<file path="config.mk">
export PLATFORM = ihp-sg13g2
export DESIGN_NAME = dequant_zigzag
export DESIGN_NICKNAME = d
export VERILOG_FILES = /design/src/rtl/dequant_zigzag.sv
export SDC_FILE = /design/constraint.sdc
export NUM_CORES = 2
export LEC_CHECK = 0
export ABC_AREA = 1
export BUFFER_PORTS_ARGS = -buffer_cell sg13g2_buf_2
export CELL_PAD_IN_SITES_DETAIL_PLACEMENT = 1
export CELL_PAD_IN_SITES_GLOBAL_PLACEMENT = 1
export CORE_AREA = 18 18 571 795
export DETAILED_ROUTE_END_ITERATION = 10
export DIE_AREA = 0 0 589 813
export MAX_ROUTING_LAYER = Metal4
export PLACE_DENSITY = 0.85
export SYNTH_ARGS = -nofsm -noshare
export SYNTH_HDL_FRONTEND = slang
export SYNTH_SLANG_ARGS = --single-unit
</file>
<file path="constraint.sdc">
create_clock -name clk -period 8.2 [get_ports clk]
set_input_delay 0.82 -clock clk [delete_from_list [all_inputs] [get_ports clk]]
set_output_delay 0.82 -clock clk [all_outputs]
set_load 0.01 [all_outputs]
</file>
<file path="src/rtl/dequant_zigzag.sv">
// dequant_zigzag: serial zigzag coefficients -> dequantized, saturated 8x8 row-major block
// Publishes each completed block in parallel with a one-cycle valid_out pulse and its channel tag.
module dequant_zigzag #(
    parameter int COEF_W = 11,
    parameter int Q_W    = 8,
    parameter int OUT_W  = 12
) (
    input  logic                                  clk,
    input  logic                                  rst,
    input  logic                                  coef_valid,
    output logic                                  coef_ready,
    input  logic signed [COEF_W-1:0]              coef_in,
    input  logic                                  coef_last,
    input  logic [1:0]                            coef_channel,
    input  logic                                  qt_wr_en,
    input  logic                                  qt_wr_sel,
    input  logic [5:0]                            qt_wr_addr,
    input  logic [Q_W-1:0]                        qt_wr_data,
    output logic signed [7:0][7:0][OUT_W-1:0]     idct_in,
    output logic                                  valid_out,
    output logic [1:0]                            channel_out
);
    typedef enum logic {FILL, ZERO} state_t;
    localparam int PW = COEF_W + Q_W + 1;
    localparam logic signed [PW-1:0] MAXV = PW'((1 << (OUT_W - 1)) - 1);
    localparam logic signed [PW-1:0] MINV = -MAXV - 1;
    // zigzag index -> row*8+col
    localparam logic [5:0] ZZ [64] = '{
         0,  1,  8, 16,  9,  2,  3, 10, 17, 24, 32, 25, 18, 11,  4,  5,
        12, 19, 26, 33, 40, 48, 41, 34, 27, 20, 13,  6,  7, 14, 21, 28,
        35, 42, 49, 56, 57, 50, 43, 36, 29, 22, 15, 23, 30, 37, 44, 51,
        58, 59, 52, 45, 38, 31, 39, 46, 53, 60, 61, 54, 47, 55, 62, 63};

    state_t                   state;
    logic [5:0]               k;
    logic [1:0]               ch_r;
    logic [Q_W-1:0]           qt [2][64];
    logic [63:0][OUT_W-1:0]   work, work_nx;
    logic [1:0]               cur_ch;
    logic [Q_W-1:0]           q;
    logic signed [PW-1:0]     prod;
    logic [OUT_W-1:0]         sat;
    logic                     xfer, wr, done;

    assign coef_ready = state == FILL && !rst;
    assign xfer       = coef_valid && coef_ready;
    assign wr         = state == ZERO || xfer;
    assign done       = wr && k == 6'd63;
    assign cur_ch     = (state == FILL && k == 6'd0) ? coef_channel : ch_r;
    assign q          = qt[cur_ch != 2'd0][k];
    assign prod       = PW'(coef_in) * PW'(signed'({1'b0, q}));
    assign sat        = prod > MAXV ? MAXV[OUT_W-1:0] : prod < MINV ? MINV[OUT_W-1:0] : prod[OUT_W-1:0];

    always_comb begin
        work_nx = work;
        if (wr) work_nx[ZZ[k]] = state == ZERO ? '0 : sat;
    end

    // every position is rewritten each block, so the buffer needs no reset
    always_ff @(posedge clk) work <= work_nx;

    always_ff @(posedge clk) begin
        if (rst) begin
            state       <= FILL;
            k           <= '0;
            ch_r        <= '0;
            valid_out   <= 1'b0;
            idct_in     <= '0;
            channel_out <= '0;
            for (int i = 0; i < 64; i++) begin
                qt[0][i] <= Q_W'(1);
                qt[1][i] <= Q_W'(1);
            end
        end else begin
            valid_out <= done;
            if (qt_wr_en) qt[qt_wr_sel][qt_wr_addr] <= qt_wr_data;
            if (xfer && k == 6'd0) ch_r <= coef_channel;
            if (done) begin
                idct_in     <= work_nx;
                channel_out <= ch_r;
                k           <= '0;
                state       <= FILL;
            end else if (wr) begin
                k <= k + 6'd1;
                if (state == FILL && coef_last) state <= ZERO;
            end
        end
    end
endmodule
</file>
<file path="ihp-sg13g2_excerpts/config.mk">
# From ihp-sg13g2/config.mk (excerpt)
# A value set with ?= is a default, which the design's own settings replace.
export DONT_USE_CELLS += \
sg13g2_lgcp_1 \
sg13g2_sighold \
sg13g2_slgcp_1 \
sg13g2_dfrbp_2
export CORE_MARGIN ?= 17.5
export PLACE_DENSITY ?= 0.65
export MIN_ROUTING_LAYER    ?= Metal2
export MAX_ROUTING_LAYER    ?= Metal5
</file>
<file path="ihp-sg13g2_excerpts/tech.lef">
# From ihp-sg13g2/lef/sg13g2_tech.lef (excerpt)
LAYER Metal2
  TYPE ROUTING ;
  DIRECTION VERTICAL ;
  PITCH 0.48 ;
  WIDTH 0.20 ;
END Metal2
LAYER Metal3
  TYPE ROUTING ;
  DIRECTION HORIZONTAL ;
  PITCH 0.42 ;
  WIDTH 0.20 ;
END Metal3
LAYER Metal4
  TYPE ROUTING ;
  DIRECTION VERTICAL ;
  PITCH 0.48 ;
  WIDTH 0.20 ;
END Metal4
LAYER Metal5
  TYPE ROUTING ;
  DIRECTION HORIZONTAL ;
  PITCH 0.42 ;
  WIDTH 0.20 ;
END Metal5
# From ihp-sg13g2/lef/sg13g2_stdcell.lef (excerpt)
SITE CoreSite
  CLASS CORE ;
  SIZE 0.48 BY 3.78 ;
END CoreSite
</file>
<file path="ihp-sg13g2_excerpts/setRC.tcl">
# From ihp-sg13g2/setRC.tcl (excerpt)
# Resistance in kohm and capacitance in pF, per um of wire. Final timing uses extracted values instead.
set_layer_rc -layer Metal2 -resistance 2.53519E-03 -capacitance 1.69121E-04
set_layer_rc -layer Metal3 -resistance 1.54329E-03 -capacitance 1.82832E-04
set_layer_rc -layer Metal4 -resistance 6.31424E-04 -capacitance 1.66454E-04
set_layer_rc -layer Metal5 -resistance 6.84051E-04 -capacitance 8.57431E-05
set_wire_rc -signal -resistance 2.07259E-03 -capacitance 1.73072E-04
set_wire_rc -clock -resistance 2.48603E-03 -capacitance 1.44812E-04
</file>
<file path="ihp-sg13g2_excerpts/cells.lib">
/* Excerpt of the cell library that the flow read, with its values unchanged. Cells: for some kinds
   of gate, the type with the most total area after synthesis. Some cells of the worst setup path
   after synthesis are included. Delay tables are given for some arcs of that path, cut to the rows
   and columns near its slews and loads. Everything else is left out. */
/* ihp-sg13g2/lib/sg13g2_stdcell_typ_1p20V_25C.lib */
library (sg13g2_stdcell_typ_1p20V_25C) {
  delay_model : table_lookup;
  capacitive_load_unit (1,pf);
  leakage_power_unit : "1pW";
  time_unit : "1ns";
  voltage_unit : "1V";
  input_threshold_pct_fall : 50;
  input_threshold_pct_rise : 50;
  nom_temperature : 25;
  nom_voltage : 1.2;
  output_threshold_pct_fall : 50;
  output_threshold_pct_rise : 50;
  slew_lower_threshold_pct_fall : 20;
  slew_lower_threshold_pct_rise : 20;
  slew_upper_threshold_pct_fall : 80;
  slew_upper_threshold_pct_rise : 80;
  operating_conditions (sg13g2_stdcell_typ_1p20V_25C) {
    process : 1;
    temperature : 25;
    voltage : 1.2;
  }
  lu_table_template (TIMING_DELAY_7x7ds1) {
    variable_1 : input_net_transition;
    variable_2 : total_output_net_capacitance;
  }
  cell (sg13g2_and2_1) {
    area : 9.072;
    cell_leakage_power : 137.61;
    pin (X) {
      direction : "output";
      function : "(A*B)";
      max_capacitance : 0.3;
    }
    pin (A) {
      direction : "input";
      capacitance : 0.00254256;
    }
    pin (B) {
      direction : "input";
      capacitance : 0.00253612;
    }
  }
  cell (sg13g2_buf_16) {
    area : 45.36;
    pin (X) {
      direction : "output";
      function : "A";
      max_capacitance : 4.8;
      timing () {
        related_pin : "A";
        timing_sense : positive_unate;
        timing_type : combinational;
        cell_fall (TIMING_DELAY_7x7ds1) {
          index_1 ("0.0186, 0.0966");
          index_2 ("0.001, 0.3744");
          values ( \
            "0.0631229, 0.12956", \
            "0.100157, 0.167888" \
          );
        }
      }
    }
    pin (A) {
      direction : "input";
      capacitance : 0.0170499;
    }
  }
  cell (sg13g2_buf_8) {
    area : 23.5872;
    cell_leakage_power : 692.69;
    pin (X) {
      direction : "output";
      function : "A";
      max_capacitance : 2.4;
      timing () {
        related_pin : "A";
        timing_sense : positive_unate;
        timing_type : combinational;
        cell_rise (TIMING_DELAY_7x7ds1) {
          index_1 ("0.0186, 0.0966");
          index_2 ("0.001, 0.1872, 0.312");
          values ( \
            "0.0558704, 0.128711, 0.172578", \
            "0.0936785, 0.167695, 0.211413" \
          );
        }
      }
    }
    pin (A) {
      direction : "input";
      capacitance : 0.00856578;
    }
  }
  cell (sg13g2_dfrbpq_1) {
    area : 48.9888;
    cell_leakage_power : 510.516;
    pin (Q) {
      direction : "output";
      function : "IQ";
      max_capacitance : 0.3;
    }
    pin (CLK) {
      direction : "input";
      capacitance : 0.00276968;
    }
    pin (D) {
      direction : "input";
      capacitance : 0.00141962;
    }
    pin (RESET_B) {
      direction : "input";
      capacitance : 0.00508666;
    }
    ff (IQ,IQN) {
      clear : "RESET_B'";
      clocked_on : "CLK";
      next_state : "D";
    }
  }
  cell (sg13g2_inv_2) {
    area : 7.2576;
    pin (Y) {
      direction : "output";
      function : "!(A)";
      max_capacitance : 0.6;
      timing () {
        related_pin : "A";
        timing_sense : negative_unate;
        timing_type : combinational;
        cell_fall (TIMING_DELAY_7x7ds1) {
          index_1 ("0.0186, 0.0966, 0.174");
          index_2 ("0.001, 0.0468");
          values ( \
            "0.0173028, 0.0716669", \
            "0.0342181, 0.117249", \
            "0.0429622, 0.15119" \
          );
        }
      }
    }
    pin (A) {
      direction : "input";
      capacitance : 0.00567488;
    }
  }
  cell (sg13g2_nand2_1) {
    area : 7.2576;
    cell_leakage_power : 81.2456;
    pin (Y) {
      direction : "output";
      function : "!(A*B)";
      max_capacitance : 0.3;
      timing () {
        related_pin : "B";
        timing_sense : negative_unate;
        timing_type : combinational;
        cell_rise (TIMING_DELAY_7x7ds1) {
          index_1 ("0.0186, 0.0966, 0.174");
          index_2 ("0.001, 0.0234");
          values ( \
            "0.0264791, 0.090237", \
            "0.0522366, 0.133473", \
            "0.0659379, 0.1681" \
          );
        }
      }
    }
    pin (A) {
      direction : "input";
      capacitance : 0.00288593;
    }
    pin (B) {
      direction : "input";
      capacitance : 0.00297812;
    }
  }
  cell (sg13g2_nand3_1) {
    area : 9.072;
    pin (Y) {
      direction : "output";
      function : "!(A*B*C)";
      max_capacitance : 0.3;
      timing () {
        related_pin : "C";
        timing_sense : negative_unate;
        timing_type : combinational;
        cell_fall (TIMING_DELAY_7x7ds1) {
          index_1 ("0.0186, 0.0966");
          index_2 ("0.001, 0.0234");
          values ( \
            "0.0571511, 0.192513", \
            "0.0828929, 0.223763" \
          );
        }
      }
    }
    pin (A) {
      direction : "input";
      capacitance : 0.00287977;
    }
    pin (B) {
      direction : "input";
      capacitance : 0.00300949;
    }
    pin (C) {
      direction : "input";
      capacitance : 0.00297917;
    }
  }
  cell (sg13g2_nor2_1) {
    area : 7.2576;
    pin (Y) {
      direction : "output";
      function : "!(A+B)";
      max_capacitance : 0.3;
      timing () {
        related_pin : "A";
        timing_sense : negative_unate;
        timing_type : combinational;
        cell_rise (TIMING_DELAY_7x7ds1) {
          index_1 ("0.0186, 0.0966");
          index_2 ("0.001, 0.0234, 0.039");
          values ( \
            "0.0419479, 0.172917, 0.262696", \
            "0.0656106, 0.20404, 0.294121" \
          );
        }
      }
    }
    pin (A) {
      direction : "input";
      capacitance : 0.00304068;
    }
    pin (B) {
      direction : "input";
      capacitance : 0.00291906;
    }
  }
  cell (sg13g2_o21ai_1) {
    area : 9.072;
    cell_leakage_power : 126.64;
    pin (Y) {
      direction : "output";
      function : "!((A1+A2)*B1)";
      max_capacitance : 0.3;
    }
    pin (A1) {
      direction : "input";
      capacitance : 0.00337155;
    }
    pin (A2) {
      direction : "input";
      capacitance : 0.0033406;
    }
    pin (B1) {
      direction : "input";
      capacitance : 0.00320963;
    }
  }
}
</file>
---- Cells and area after synthesis, for the excerpt's cell types ----
cells by type
  cell              number  total area (sq um)
  dfrbpq_1          2560    125411.3
  nand2_1           3085    22389.7
  nand3_1           1559    14143.2
  o21ai_1           1115    10115.3
  and2_1            709     6432.0
  buf_8             178     4198.5
  buf_16            85      3855.6
  nor2_1            510     3701.4
  inv_2             6       43.5
  other types (26)  3499    31088.1
  all cells         13306   221378.7

---- Cell delays on the worst setup path before layout ----
OpenSTA, ideal clock, no wires.
launch
  kind .................................... input to register
  input arrival ........................... 0.8200 ns
arc by arc
  cell            arc     transitions   slew at the input (ns)  load (pF)  cell delay (ns)
  nor2_1          A to Y  fall to rise  0.0000                  0.0054     0.0614
  nand3_1         C to Y  rise to fall  0.0603                  0.0055     0.0985
  nand2_2         B to Y  fall to rise  0.0730                  0.0126     0.0614
  buf_8           A to X  rise to rise  0.0484                  0.0505     0.0898
  buf_16          A to X  rise to rise  0.0394                  0.0448     0.0747
  buf_16          A to X  rise to rise  0.0260                  0.0394     0.0672
  buf_8           A to X  rise to rise  0.0241                  0.0316     0.0705
  nand3_1         A to Y  rise to fall  0.0294                  0.0028     0.0588
  nand3_1         A to Y  fall to rise  0.0504                  0.0031     0.0420
  nand3_1         B to Y  rise to fall  0.0408                  0.0029     0.0722
  nand2_1         B to Y  fall to rise  0.0573                  0.0029     0.0455
  nand2_1         A to Y  rise to fall  0.0332                  0.0028     0.0424
  (+22 left out)  n/a     n/a           n/a                     n/a        n/a
  nand3_1         A to Y  rise to fall  0.0328                  0.0055     0.0762
  nand2_2         B to Y  fall to rise  0.0731                  0.0115     0.0596
  inv_2           A to Y  rise to fall  0.0464                  0.0055     0.0297
  nand2_2         A to Y  fall to rise  0.0196                  0.0062     0.0283
  nand3b_1        B to Y  rise to fall  0.0286                  0.0084     0.1049
  buf_8           A to X  fall to fall  0.0974                  0.0336     0.1122
  buf_16          A to X  fall to fall  0.0306                  0.1174     0.0896
  buf_16          A to X  fall to fall  0.0380                  0.1174     0.0931
  buf_16          A to X  fall to fall  0.0382                  0.0286     0.0773
  nand3_1         C to Y  fall to rise  0.0220                  0.0055     0.0457
  nand3_1         A to Y  rise to fall  0.0461                  0.0055     0.0811
  nand2_2         A to Y  fall to rise  0.0737                  0.0014     0.0343
at the end point
  data arrival time ....................... 4.3161 ns
  data required time ...................... 8.0827 ns
  setup slack ............................. 3.7666 ns

==> impl_results.md <==
* Post-route ant nets at 0
* H-tree depth at 6
* Max-fanout violation count at 0
* RSZ-0062 raised after global routing: false
* Via count at 103900
* Fmax at 0.1333 GHz
* CP Capture Type: register
* Yosys cell types at 35
* Initial antenna violation count at 13
* First-pass GRT wire length at 874000 µm
* MaxCap Viol Count at 0
* CTS tree: built
* Largest family of logic cells by synthesized area: simple AND/OR/NAND/NOR gates
* CTS clk-pin slew, worst paths at 0.03 ns
* # DRC at 0
* Total power at 0.02950 W
* Min-Delay Startpoint: qt[1][353]
* Die ar. at 478900 µm²
* Drt wl/cell at 35.58 µm
* P&R area growth vs syn at 16.94%
* Die Ht at 813 µm
* CP dominant cell by count: nand2_2
* TritonCTS Buffers at 393
* Crit path max-delay family: simple AND/OR/NAND/NOR gates
* Tightest Pin Transition at 1.783 ns
* Setup Viol. Count Final at 0
* Metal3 usage at 0.2263
* Setup Buffers After CTS at 0
* DR iter-0 viols at 7524
* GPL Wtd Cong at 0.6485
* Proportion of layout cells with a drive suffix above 1 at 0.08625
* Post-synthesis simple-gate area fraction at 0.2667
* Seq/Total Area, Yosys at 0.5665
* Fin nets at 17170
* Clk root buf: buf_16
* Via count of the first global-routing pass at 105000
* Peak supply drop at 4.097 mV
* Origin of the critical flop-to-flop path: k[0]
* I/O Pins at 805
* GRT overflow at 0
* Yosys top cell area share at 0.5665
* Mapped Cells at 13310
* Post-DP HPWL at 470600 µm
* Leakage at 10200 nW
* Worst skew pair latency at 0.45 ns
* Dpl ws at 0.8531 ns
* Synthesized area at 221400 µm²
* I/O Buffers at 804
* Site row count at 205
* Sink Count at 2560
* Min Tclk post-route at 7.501 ns
* CP Launch Type: register
* Sum Neg Setup Slack at 0 ns
* Busiest grt layer: Metal2
* Outcome: completed
* Mux share of post-synthesis cell area at 0
* Post-synthesis area per instance at 16.64 µm²
* Metal2 global-route usage at 0.4093
* Setup ws final at 0.6990 ns
* Largest cells by area after synthesis: dfrbpq_1 (57%), nand2_1 (10%), nand3_1 (6.4%)
* Fin. max-slew vios at 0
* Critical Path Fanout Max at 8
* WP buf/inv at 10
* XOR/XNOR Fraction of Synth Area at 0.009179
* Hold buffers post-CTS at 0
* DIE WIDTH at 589 µm
* Largest net degree at the start of global routing at 9
* Synth warn at 1
* Crit share post-route at 0.9148
* Req. time, crit path at 8.52 ns
* GRT Util Overall at 0.2169
* Crit-path max cell delay at 0.73 ns
* Flops & latches, synth at 2560
* Clk buf depth at 4
* Crit Path Class: reg2reg
* P per Cell Area at 114.0 nW/µm²
* Critical path origin: k[0]
* Relative slew slack at 0.2890
* Fin. Hold Viols at 0
* Yosys top cell by area: dfrbpq_1
* GRT Metal4 Usage at 0.01308
* Layout Utilization at 0.6047
* Fill count at 28340
* Drt pass-1 iters at 6
* Initial Utilization at 0.5171
* Type of the tightest min-delay check: reg2reg
* CTS resizes at 0
* Layout Skew at 0.02078 ns
* Hold WS at 0.2842 ns
* Vias per cell at 6.062
* Post-synthesis compound-gate area fraction at 0.07594
* Post-Route WL at 610100 µm
* Slowest stage cell on the critical path: nor2_1
* Core area at 428100 µm²
* # Taps at 0
* Crit path arrival time at 7.82 ns
-- per-stage QoR --
| step | std cells | instance area, µm² |
|---|---|---|
| 3_5_place_dp | 16740 | 241000 |
| 3_3_place_gp | 16740 | 241000 |
| 5_1_grt | 17150 | 258900 |
| 2_1_floorplan | 15870 | 240000 |
| 4_1_cts | 17140 | 258800 |
| 6_report | 17150 | 258900 |
-- state kept, by name (all words and copies together) (netlist names) --
register	cells
state	1
idct_in	768
work	756
ch_r	2
valid_out	1
k	6
qt	1024
channel_out	2
-- placed cells by master, fill, tap and decap left out, drive strengths merged, types with 149 or more instances in the layout --
cell | netlist | final
nand2 | 3262 | 3262
dfrbpq | 2560 | 2560
tiehi | 1 | 2560
buf | 1061 | 2333
nand3 | 1559 | 1559
o21ai | 1115 | 1115
nand2b | 711 | 711
and2 | 709 | 709
inv | 605 | 605
nor2 | 523 | 523
a21oi | 324 | 324
a22oi | 284 | 284
nor2b | 195 | 195
nor3 | 149 | 149
-- worst min-delay path, delay by kind of cell, from the launching register on --
family / cells / cell delay, ns
AO/OA/AOI/OAI: 1 / 0.04
AND/OR/NAND/NOR: 1 / 0.04
flip-flops: 1 / 0.17
-- worst paths after layout --
path	endpoint	slack, ns	cells past startpoint
setup reg to reg	idct_in[689]	0.70	52
hold reg to reg	qt[1][353]	0.28	2
hold / removal	qt[1][353]	0.28	2
setup / recovery	idct_in[689]	0.70	52
-- Yosys cell counts --
cell,count
and4_1,2
nor2_2,13
tiehi,1
buf_4,96
a21oi_2,2
nor4_1,3
buf_1,574
or2_1,2
and2_1,709
nand2_2,177
and3_1,26
xnor2_1,64
nand2b_2,3
dfrbpq_1,2560
a22oi_1,284
nand2b_1,708
a21oi_1,322
nor2_1,510
nand4_1,19
inv_4,1
nor2b_1,194
buf_2,128
nand2_1,3085
a221oi_1,24
xor2_1,76
nor3_1,149
nand3_1,1559
buf_16,85
inv_2,6
a21o_1,25
nor2b_2,1
nand3b_1,7
buf_8,178
inv_1,598
o21ai_1,1115
-- final cells by class --
cell class / count / area [µm²] / area share
tie cells: 2560 / 18580 / 0.07177
repair buffers: 1940 / 15820 / 0.06111
clock buffers: 393 / 17830 / 0.06886
diodes: 10 / 54.43 / 0.0002103
inverters: 605 / 3309 / 0.01278
multi-input cells: 9079 / 77890 / 0.3009
flip-flops and latches: 2560 / 125400 / 0.4844
-- power breakdown --
| group | internal [W] | switching, W | total (W) |
|---|---|---|---|
| Combinational | 0.000360 | 0.00115 | 0.00151 |
| Clock | 0.00697 | 0.00384 | 0.0108 |
| Sequential | 0.0171 | 0.0000406 | 0.0172 |
-- metal layers --
layer / wire length [µm] / share of wire
Metal2: 326600 / 0.54
Metal3: 245300 / 0.40
Metal4: 38180 / 0.063
Metal5: 0 / 0
-- kinds of logic (layout without fill, tap and decap cells) --
kind of cell / after synthesis / after routing
AOI/OAI and AO/OA: 1772 / 1772
xor gates and xnor gates: 140 / 140
DFF: 2560 / 2560
and+or+nand+nor: 7167 / 7167
buffers and inverters: 1666 / 2938
other: 1 / 2570
No activity file was read; power rests on OpenSTA's default activity.
